`src/rtl/frame_color_scan_if.sv`:
```
// Bus between the frame colour scanner and its environment: scan control,
// frame buffer read port and classification results.
interface frame_color_scan_if #(
    parameter int AW = 15,
    parameter int DW = 8
);
    logic          start;
    logic [AW-1:0] mem_addr;
    logic [DW-1:0] mem_data;
    logic          busy;
    logic          done;
    logic [1:0]    color;
    logic [AW-1:0] cnt_red;
    logic [AW-1:0] cnt_green;
    logic [AW-1:0] cnt_blue;

    modport slave (
        input  start, mem_data,
        output mem_addr, busy, done, color, cnt_red, cnt_green, cnt_blue
    );

    modport master (
        output start, mem_data,
        input  mem_addr, busy, done, color, cnt_red, cnt_green, cnt_blue
    );
endinterface

```
`src/rtl/frame_color_scan.sv`:
```
// Sweeps every RGB332 pixel of the frame buffer once per start request, counts
// red/green/blue-dominant pixels and registers the winning colour.
module frame_color_scan #(
    parameter int AW      = 15,
    parameter int DW      = 8,
    parameter int NPIX    = 19200,
    parameter int MIN_PIX = 200
) (
    input  logic                clk,
    input  logic                rst,
    frame_color_scan_if.slave   bus
);
    typedef enum logic [2:0] {IDLE, SCAN, DRAIN, DECIDE, DONE} state_t;

    localparam logic [AW-1:0] LAST_ADDR = AW'(NPIX - 1);
    localparam logic [AW-1:0] MIN_CNT   = AW'(MIN_PIX);
    localparam logic [AW-1:0] CNT_ONE   = AW'(1);

    state_t        state, state_nxt;
    logic          vld_p1;
    logic [1:0]    cls_p1;
    logic [AW-1:0] mem_addr;
    logic [AW-1:0] cnt_red, cnt_green, cnt_blue;
    logic [1:0]    color;
    logic          busy, done;

    // 00 = not counted, 01 red, 10 green, 11 blue; the three classes are disjoint.
    function automatic logic [1:0] classify(input logic [DW-1:0] pix);
        logic [2:0] r, g;
        logic [1:0] b;
        r = pix[7:5];
        g = pix[4:2];
        b = pix[1:0];
        classify = 2'b00;
        if (r >= 3'd5 && g <= 3'd2 && b <= 2'd1)
            classify = 2'b01;
        else if (g >= 3'd5 && r <= 3'd2 && b <= 2'd1)
            classify = 2'b10;
        else if (b == 2'd3 && r <= 3'd2 && g <= 3'd2)
            classify = 2'b11;
    endfunction

    // >= comparisons give ties to red first, then green.
    function automatic logic [1:0] decide_color(input logic [AW-1:0] r,
                                                input logic [AW-1:0] g,
                                                input logic [AW-1:0] b);
        logic [1:0]    win;
        logic [AW-1:0] win_cnt;
        if (r >= g && r >= b) begin
            win     = 2'b01;
            win_cnt = r;
        end else if (g >= b) begin
            win     = 2'b10;
            win_cnt = g;
        end else begin
            win     = 2'b11;
            win_cnt = b;
        end
        decide_color = (win_cnt >= MIN_CNT) ? win : 2'b00;
    endfunction

    always_ff @(posedge clk) begin
        if (!rst)
            state <= IDLE;
        else
            state <= state_nxt;
    end

    always_comb begin
        state_nxt = state;
        busy      = 1'b1;
        done      = 1'b0;
        case (state)
            IDLE: begin
                busy = 1'b0;
                if (bus.start)
                    state_nxt = SCAN;
            end
            SCAN: begin
                if (mem_addr == LAST_ADDR)
                    state_nxt = DRAIN;
            end
            DRAIN:  state_nxt = DECIDE;
            DECIDE: state_nxt = DONE;
            DONE: begin
                done      = 1'b1;
                state_nxt = IDLE;
            end
            default: state_nxt = IDLE;
        endcase
    end

    // Stage p1: RAM data for the address issued last cycle is classified here.
    assign cls_p1 = classify(bus.mem_data);

    always_ff @(posedge clk) begin
        if (!rst) begin
            mem_addr  <= '0;
            vld_p1    <= 1'b0;
            cnt_red   <= '0;
            cnt_green <= '0;
            cnt_blue  <= '0;
            color     <= 2'b00;
        end else begin
            vld_p1 <= (state == SCAN);
            if (vld_p1) begin
                case (cls_p1)
                    2'b01:   cnt_red   <= cnt_red + CNT_ONE;
                    2'b10:   cnt_green <= cnt_green + CNT_ONE;
                    2'b11:   cnt_blue  <= cnt_blue + CNT_ONE;
                    default: ;
                endcase
            end
            case (state)
                IDLE: begin
                    mem_addr <= '0;
                    if (bus.start) begin
                        cnt_red   <= '0;
                        cnt_green <= '0;
                        cnt_blue  <= '0;
                        color     <= 2'b00;
                    end
                end
                SCAN: begin
                    if (mem_addr != LAST_ADDR)
                        mem_addr <= mem_addr + CNT_ONE;
                end
                DECIDE: color <= decide_color(cnt_red, cnt_green, cnt_blue);
                DONE:   mem_addr <= '0;
                default: ;
            endcase
        end
    end

    assign bus.mem_addr  = mem_addr;
    assign bus.busy      = busy;
    assign bus.done      = done;
    assign bus.color     = color;
    assign bus.cnt_red   = cnt_red;
    assign bus.cnt_green = cnt_green;
    assign bus.cnt_blue  = cnt_blue;
endmodule

```
`src/flat_wrapper.sv`:
```
// flat-port wrapper written by rule: the top's interface ports become plain ports
module frame_color_scan_flat 
#(
    parameter int AW      = 15,
    parameter int DW      = 8,
    parameter int NPIX    = 19200,
    parameter int MIN_PIX = 200
)
  (clk, rst, bus_start, bus_mem_data, bus_mem_addr, bus_busy, bus_done, bus_color, bus_cnt_red, bus_cnt_green, bus_cnt_blue);
  frame_color_scan_if #(.AW(AW), .DW(DW)) bus_i ();
  input  logic clk;
  input  logic rst;
  input wire logic [$bits(bus_i.start)-1:0] bus_start;
  input wire logic [$bits(bus_i.mem_data)-1:0] bus_mem_data;
  output wire logic [$bits(bus_i.mem_addr)-1:0] bus_mem_addr;
  output wire logic [$bits(bus_i.busy)-1:0] bus_busy;
  output wire logic [$bits(bus_i.done)-1:0] bus_done;
  output wire logic [$bits(bus_i.color)-1:0] bus_color;
  output wire logic [$bits(bus_i.cnt_red)-1:0] bus_cnt_red;
  output wire logic [$bits(bus_i.cnt_green)-1:0] bus_cnt_green;
  output wire logic [$bits(bus_i.cnt_blue)-1:0] bus_cnt_blue;
  assign bus_i.start = bus_start;
  assign bus_i.mem_data = bus_mem_data;
  assign bus_mem_addr = bus_i.mem_addr;
  assign bus_busy = bus_i.busy;
  assign bus_done = bus_i.done;
  assign bus_color = bus_i.color;
  assign bus_cnt_red = bus_i.cnt_red;
  assign bus_cnt_green = bus_i.cnt_green;
  assign bus_cnt_blue = bus_i.cnt_blue;
  frame_color_scan #(.AW(AW), .DW(DW), .NPIX(NPIX), .MIN_PIX(MIN_PIX)) u_core (.clk(clk), .rst(rst), .bus(bus_i));
endmodule
```
`config.mk`:
```
export PLATFORM = ihp-sg13g2
export DESIGN_NAME = frame_color_scan_flat
export DESIGN_NICKNAME = d
export VERILOG_FILES = /design/src/rtl/frame_color_scan_if.sv /design/src/rtl/frame_color_scan.sv /design/src/flat_wrapper.sv
export SDC_FILE = /design/constraint.sdc
export NUM_CORES = 1
export LEC_CHECK = 0
export ABC_AREA = 1
export BUFFER_PORTS_ARGS = -buffer_cell sg13g2_buf_2
export CAP_MARGIN = 25
export CORE_MARGIN = 25
export CORE_UTILIZATION = 35
export CTS_CLUSTER_SIZE = 8
export DETAILED_ROUTE_END_ITERATION = 8
export SYNTH_ARGS = -nofsm -noshare
export SYNTH_HDL_FRONTEND = slang
export SYNTH_SLANG_ARGS = --single-unit
```
`constraint.sdc`:
```
create_clock -name clk -period 3.3 [get_ports clk]
set_input_delay 0.495 -clock clk [delete_from_list [all_inputs] [get_ports clk]]
set_output_delay 0.495 -clock clk [all_outputs]
set_load 0.01 [all_outputs]
```
==> impl_metrics.toml, run 1 <==
[status]
status = "finished, violations left"
failed_checks = "max-fanout violations"

[grt]
grt_use_metal4_pct = 0
grtUsagemetal2_pct = 14.9
overflow = 0
grt_usage_pct = 5.64
grt_first_pass_wirelength_mm = 23.3
grt_max_degree = 17
grtUsagemetal3_pct = 8.40
grt_busiest_layer = "Metal2"
antenna_found_initial = 0
grt_pass1_vias = 3683

[sta]
max_slew_margin_pct = 84.5
hold_slack_ns = 0.314
drv_fanout = 1
grt_setup_unrepaired = "false"
hold_viol_final = 0
layout_setup_ws_ns = 1.36
fmax_mhz = 515
fin_crit_sh_pct = 58.9
period_needed_ns = 1.94
tns_ns = 0
worst_pin_slew_ns = 0.389
setup_viol = 0
fin_skew_ns = 0.00624
slew_violations = 0

[final_layout]
fin_nets = 685
drive_above_1_share_pct = 19.7
fillers = 1175
regArea_mm2 = 0.00323
antenna_cells = 0
multiInputGateArea_mm2 = 0.00328
fin_cells = 686
area_growth_pct = 28.3

[synthesis]
ys.flop_type = "dfrbpq_1"
synth_area_per_cell_um2 = 13.6
ys_top_cells_by_area = "dfrbpq_1, nor2_1, nor3_1, nand2_1, inv_1"
yosysUniqueCellTypes = 28
ys_ff_latch = 66
yosysTopAreaCell = "dfrbpq_1"
netlist_instances = 515
synth_common_cells = "nor2_1, nand2_1, inv_1"
synth_warnings = 1
yosysMostFrequentCell = "nor2_1"
yosysSeqAreaShare_pct = 46.3
synth_top_area_share_pct = 46.3
syn_area_mm2 = 0.00699

[place]
post-place-ws_ns = 1.07
post-dp-hpwl_mm = 11.8
io_buffer_count = 74
dp_cells = 655
gp_congestion = 0.501

[power_and_ir_drop]
leakagePower_uw = 0.675
p_total_uw = 2200
ir_drop_mv = 2.10
p_per_area_mw_per_mm2 = 245

[job]
maxCapViolations = 0

[routing]
first_pass_iters = 4
first_iter_violations = 187
routed_wirelength_mm = 14.7
vias = 3674
routed_via_density = 5.36
postRouteAntennaNets = 0
drc_errors = 0
avgRoutedWirePerCell_um = 21.4

[clock_tree]
cts_hold_buffers = 0
cts_setup_buffers = 0
cts_buffer_depth = 2
clock_latency_ns = 0.30
clk_pin_slew_ns = 0.03
cts_root_buf = "buf_8"
cts_tree = "done"
cts_made_buffers = 17
post_cts_resized = 0
clock_sinks = 66
h-tree-depth = 4

[floorplanning]
die_w_um = 191
start_util_pct = 36.5
die_height_um = 191
core-area_mm2 = 0.0191
io_pins = 75
row_count = 36
nWellTaps = 0
die-area_mm2 = 0.0366

[critical_path]
crit_top_cell = "nand2_2"
critPathRequiredTime_ns = 3.47
critPathBufInv = 1
cp_data_arrival_time_ns = 2.11
cp.depth = 14
cp_max_fo = 5
critPathKind = "input pin to register"
crit_path_cell_trace = "buf_2, o21ai_1, nor4_2, nand2_2, nor2_2, nand2_2, nor2_2, nand2_2, nor2_2, nand4_1, nor4_2, nand2_2, xnor2_1, nor2_1"
reg2regPathDepth = 19
start_kind = "input pin"
crit_slowest_cell = "nand4_1"
crit_family = "simple AND/OR/NAND/NOR gates"
slowest_delay_ns = 0.30
worst_setup_path_end_kind = "register"

[min_path]
hp-class = "register to register"
min_path_cells = 2
power breakdown:
group          switching [uW]  internal (uW)
Combinational            45.2           16.4
Sequential               3.26           1090
Clock                     302            737
Total                     351           1840
layout make-up:
class | count | share of cell area, %
clock buffers | 17 | 8.36
multi-input cells | 365 | 36.6
repair buffers | 81 | 8.06
clock inverters | 14 | 0.850
flip-flops and latches | 66 | 36.1
tie cells | 66 | 5.35
inverters | 77 | 4.72
cell usage in the layout, fill, tap and decap left out, types with 7 or more instances in the layout:
cell / instances
nor2b_1: 13
nand2_1: 76
dfrbpq_1: 66
buf_16: 16
inv_1: 89
nor2_1: 81
tiehi: 66
buf_2: 74
a22oi_1: 23
buf_1: 7
o21ai_1: 20
nor2_2: 12
nand3_1: 10
nand2_2: 18
nor3_1: 63
a21oi_1: 14
registers in the layout (all words and copies together), names as in the netlist:
| register | flops |
|---|---|
| u_core.bus.cnt_blue | 15 |
| u_core.bus.cnt_green | 15 |
| u_core.bus.cnt_red | 15 |
| u_core.bus.mem_addr | 15 |
| u_core.state | 3 |
| u_core.bus.color | 2 |
| u_core.vld_p1 | 1 |
cells by family after synthesis:
logic type             synth area share (%)
AO/OA/AOI/OAI                          9.21
XOR/XNOR                              0.831
buffers and inverters                  6.68
flip-flops                             46.3
AND/OR/NAND/NOR                        36.9
other                                 0.104
metal layers:
metal	wire, um	up-vias	part of all wire [%]
Metal5	47	-	0.32
Metal4	475	3	3.2
Metal3	6230	65	42
Metal2	7930	1595	54
Metal1	-	2011	-
tightest hold or removal path: stages (launching register included):
cell	delay [ns]
dfrbpq_1	0.18
nand2_1	0.04
a21oi_1	0.06
through the flow:
stage	cell area, um^2	util [%]
3_5_place_dp	8140	42.5
5_1_grt	8960	46.8
6_report	8960	46.8
2_1_floorplan	7460	-
4_1_cts	8960	46.8
3_3_place_gp	8140	42.5
final timing paths:
kind / endpoint / slack (ns) / start
worst max-delay path: u_core.bus.cnt_green[14] / 1.36 / bus_mem_data[2]
worst min-delay path: u_core.bus.color[0] / 0.31 / u_core.bus.color[0]
worst max register to register: u_core.bus.cnt_blue[14] / 1.46 / u_core.vld_p1
worst min register to register: u_core.bus.color[0] / 0.31 / u_core.bus.color[0]
Note: power is estimated with default switching activity, not from simulation.
==> run 2: changes to the inputs <==
- clock period: 3.3 -> 2 ns (I/O delays scaled with it)
==> impl_metrics.toml, run 2 (synthesis results as in run 1) <==
[status]
status = "finished, violations left"
failed_checks = "max-fanout violations"

[final_layout]
antenna_cells = 0
fin_nets = 696
final_common_cell = "inv_1"
most-common-layout-cells = "inv_1, nor2_1, nand2_1"
area_growth_pct = 29.5
drive_above_1_share_pct = 19.5
design_area_mm2 = 0.00905

[clock_tree]
cts_buffer_depth = 2
cts_root_buf = "buf_8"
cts_tree = "done"
clock_sinks = 66
clock_latency_ns = 0.29
cts_made_buffers = 17
clk_pin_slew_ns = 0.03
h-tree-depth = 4

[sta]
period_needed_ns = 1.74
fin_crit_sh_pct = 86.8
grt_setup_unrepaired = "false"
fmax_mhz = 576
fin_skew_ns = 0.00753
drv_fanout = 1
worst_pin_slew_ns = 0.219
max_slew_margin_pct = 91.3
setup_viol = 0
tns_ns = 0
slew_violations = 0
hold_viol_final = 0

[routing]
avgRoutedWirePerCell_um = 21.1
vias = 3689
first_pass_iters = 4
routed_wirelength_mm = 14.7
postRouteAntennaNets = 0
first_iter_violations = 213
metal2_length_mm = 8.20
routed_via_density = 5.29
wl_metal4_um = 305
dr_wl_metal3_mm = 6.22
drc_errors = 0

[power_and_ir_drop]
p_per_area_mw_per_mm2 = 401
leakagePower_uw = 0.665
ir_drop_mv = 4.86

[critical_path]
timing.rr.start = "u_core.vld_p1"
start_kind = "register"
cp-startpoint = "u_core.vld_p1"
critPathRequiredTime_ns = 2.17
cp_data_arrival_time_ns = 1.90
cp_max_fo = 3
worst_setup_path_end_kind = "register"
critPathKind = "register to register"

[floorplanning]
core-area_mm2 = 0.0191
die_w_um = 191
die-area_mm2 = 0.0366
start_util_pct = 36.5
row_count = 36
nWellTaps = 0
io_pins = 75
die_height_um = 191

[place]
gp_congestion = 0.503
placed_area_mm2 = 0.00820
post-dp-hpwl_mm = 12.0
io_buffer_count = 74

[grt]
grt_first_pass_wirelength_mm = 23.7
antenna_found_initial = 0
overflow = 0
grt_pass1_vias = 3721
grt_usage_pct = 5.64
grt_max_degree = 17

[min_path]
hp-class = "input pin to register"
worstHoldStart = "rst"

[job]
maxCapViolations = 0
[run 2: per-layer routing]
layer   vias up  GRT usage [%]  part of all wire, %
Metal1     2032              -                    -
Metal2     1605           14.6                   56
Metal3       52           8.56                   42
Metal4        0         0.0366                  2.1
Metal5        -              0                    0
[run 2: path summary, 6_finish.rpt]
path | end | slack [ns] | depth (start not counted)
setup reg to reg | u_core.bus.cnt_blue[14] | 0.26 | 19
setup / recovery | u_core.bus.cnt_blue[14] | 0.26 | 19
hold reg to reg | u_core.bus.color[1] | 0.31 | 2
hold / removal | u_core.vld_p1 | 0.18 | 2
[run 2: cell type report]
class                      count  area (um^2)
sequential                    66         3230
tie                           66          479
timing repair buffer          92          802
clock buffer                  17          749
fill                        1214        10100
multi-input combinational    365         3290
inverter                      77          423
clock inverter                14         76.2
[run 2: per-stage QoR]
step                      instances  setup WS, ns  hold slack (ns)  utilization (%)  total power [uW]
after floorplan                 580         0.308            0.307                -              1890
after global placement          664         0.117            0.300             42.9              1920
after detailed placement        664        0.0799            0.306             42.9              1920
after CTS                       695         0.246            0.179             47.2              3660
after global routing            697        0.0120            0.174             47.3              3740
final                           697         0.264            0.183             47.3              3630
[run 2: critical path: stages (launching register included)]
cell      delay (ns)
dfrbpq_1        0.19
nand3_1         0.10
nor2_2          0.09
nand2_2         0.05
nor2_2          0.08
nand2_2         0.07
nor2b_2         0.08
nand2_2         0.07
nor2_2          0.08
nand2_2         0.07
nor2_2          0.08
nand2_2         0.06
nor2_2          0.08
nand2_2         0.06
nor2_2          0.08
nand2_2         0.07
nor2_2          0.08
nand2_2         0.06
xnor2_1         0.10
nor2_1          0.05
[run 2: report_power, final]
| group | switching, uW | internal (uW) | total, uW |
|---|---|---|---|
| logic | 75.2 | 29.9 | 105 |
| clock network | 501 | 1220 | 1720 |
| registers | 5.57 | 1800 | 1810 |
[run 2: what timing repair did]
action                     4_1_cts  5_1_grt
resized for setup                0        1
setup buffers                    0        2
hold buffers                     0        0
setup endpoints to repair        0        1
==> run 3: changes to the inputs <==
- clock period: 2 -> 1.95 ns (I/O delays scaled with it)
==> impl_metrics.toml, run 3 (synthesis results as in run 1) <==
[routing]
routed_wirelength_mm = 14.9
routed_via_density = 5.22
avgRoutedWirePerCell_um = 21.4
metal2_length_mm = 8.24
first_iter_violations = 172
postRouteAntennaNets = 0
wl_metal4_um = 492
first_pass_iters = 4
drc_errors = 0
vias = 3646
dr_wl_metal3_mm = 6.18

[status]
status = "finished, violations left"
failed_checks = "max-fanout violations"

[power_and_ir_drop]
leakagePower_uw = 0.662
ir_drop_mv = 4.35
p_per_area_mw_per_mm2 = 412

[sta]
tns_ns = 0
period_needed_ns = 1.73
hold_slack_ns = 0.181
setup_viol = 0
max_slew_margin_pct = 91.6
fmax_mhz = 580
hold_viol_final = 0
fin_skew_ns = 0.00359
fin_crit_sh_pct = 88.5
drv_fanout = 1
slew_violations = 0
layout_setup_ws_ns = 0.224
worst_pin_slew_ns = 0.210

[final_layout]
most-common-layout-cells = "inv_1, nor2_1, nand2_1"
antenna_cells = 0
fin_nets = 697
drive_above_1_share_pct = 19.6
area_growth_pct = 29.6
final_common_cell = "inv_1"

[clock_tree]
cts_buffer_depth = 2
h-tree-depth = 4
cts_made_buffers = 17
clock_latency_ns = 0.29
cts_root_buf = "buf_8"
cts_tree = "done"
clock_sinks = 66
clk_pin_slew_ns = 0.03

[critical_path]
r2r_end = "u_core.bus.cnt_blue[14]"
critPathRequiredTime_ns = 2.12
cp-startpoint = "u_core.vld_p1"
worst_setup_path_end_kind = "register"
start_kind = "register"
timing.rr.start = "u_core.vld_p1"
reg2regPathDepth = 19
cp_data_arrival_time_ns = 1.90
cp_max_fo = 3
r2r_slack_ns = 0.22
critPathKind = "register to register"

[place]
post-place-ws_ns = 0.0203
post-dp-hpwl_mm = 11.9
io_buffer_count = 74
gp_congestion = 0.502

[grt]
grt_max_degree = 17
overflow = 0
grt_first_pass_wirelength_mm = 24.2
grt_usage_pct = 5.80
antenna_found_initial = 0
grt_pass1_vias = 3720

[floorplanning]
start_util_pct = 36.5
die-area_mm2 = 0.0366
row_count = 36
core-area_mm2 = 0.0191
nWellTaps = 0
die_w_um = 191
die_height_um = 191
io_pins = 75

[job]
maxCapViolations = 0

[min_path]
min_to = "u_core.vld_p1"
min_path_cells = 2
worstHoldStart = "rst"
hp-class = "input pin to register"
run 3: changes by cell type in the layout (fill, tap and decap cells not counted), sizes merged:
| cell | delta |
|---|---|
| buf | +1 |
run 3: timing repair:
item / in CTS / in global routing
setup endpoints to repair: 0 / 3
setup buffers: 0 / 1
gates resized for setup: 0 / 1
hold buffers: 0 / 0
run 3: worst max-delay path by stage:
stage / to / slack, ns / cells past startpoint
after CTS: u_core.bus.mem_addr[14] / 0.17 / 17
after floorplan: u_core.bus.cnt_blue[14] / 0.27 / 19
after detailed placement: u_core.bus.cnt_blue[14] / 0.02 / 20
after global routing: u_core.bus.mem_addr[14] / -0.02 / 17
final: u_core.bus.cnt_blue[14] / 0.22 / 19
after global placement: u_core.bus.cnt_blue[14] / 0.08 / 20
run 3: stage by stage:
stage / total power (uW) / cells / cell area, um^2 / utilization (%)
final: 3730 / 698 / 9050 / 47.3
after global placement: 1970 / 666 / 8220 / 42.9
after global routing: 3850 / 698 / 9050 / 47.3
after floorplan: 1930 / 580 / 7460 / -
after CTS: 3760 / 697 / 9040 / 47.3
after detailed placement: 1970 / 666 / 8220 / 42.9
run 3: metal layers:
metal / track usage, % / up-vias / share of wire (%)
Metal3: 8.67 / 66 / 41
Metal1: - / 2027 / -
Metal2: 15.3 / 1553 / 55
Metal4: 0 / 0 / 3.3
Metal5: 0 / - / 0
run 3: where the power goes:
part	internal [uW]	switching, uW
clock	1250	526
sequential	1850	5.42
combinational	28.6	76.7
total	3120	608
run 3: layout make-up:
type	count	area, um^2
fillers	1214	10100
inverters	77	425
multi-input cells	365	3280
flip-flops and latches	66	3230
clock buffers	17	749
tie cells	66	479
repair buffers	93	811
clock inverters	14	76.2
run 3: critical path, stage by stage, from the launching register on:
cell      delay (ns)
dfrbpq_1        0.19
nand3_1         0.10
nor2_2          0.10
nand2_2         0.06
nor2_2          0.08
nand2_2         0.07
nor2b_2         0.08
nand2_2         0.06
nor2_2          0.08
nand2_2         0.07
nor2_2          0.08
nand2_2         0.06
nor2_2          0.08
nand2_2         0.06
nor2_2          0.08
nand2_2         0.07
nor2_2          0.09
nand2_2         0.07
xnor2_1         0.09
nor2_1          0.05
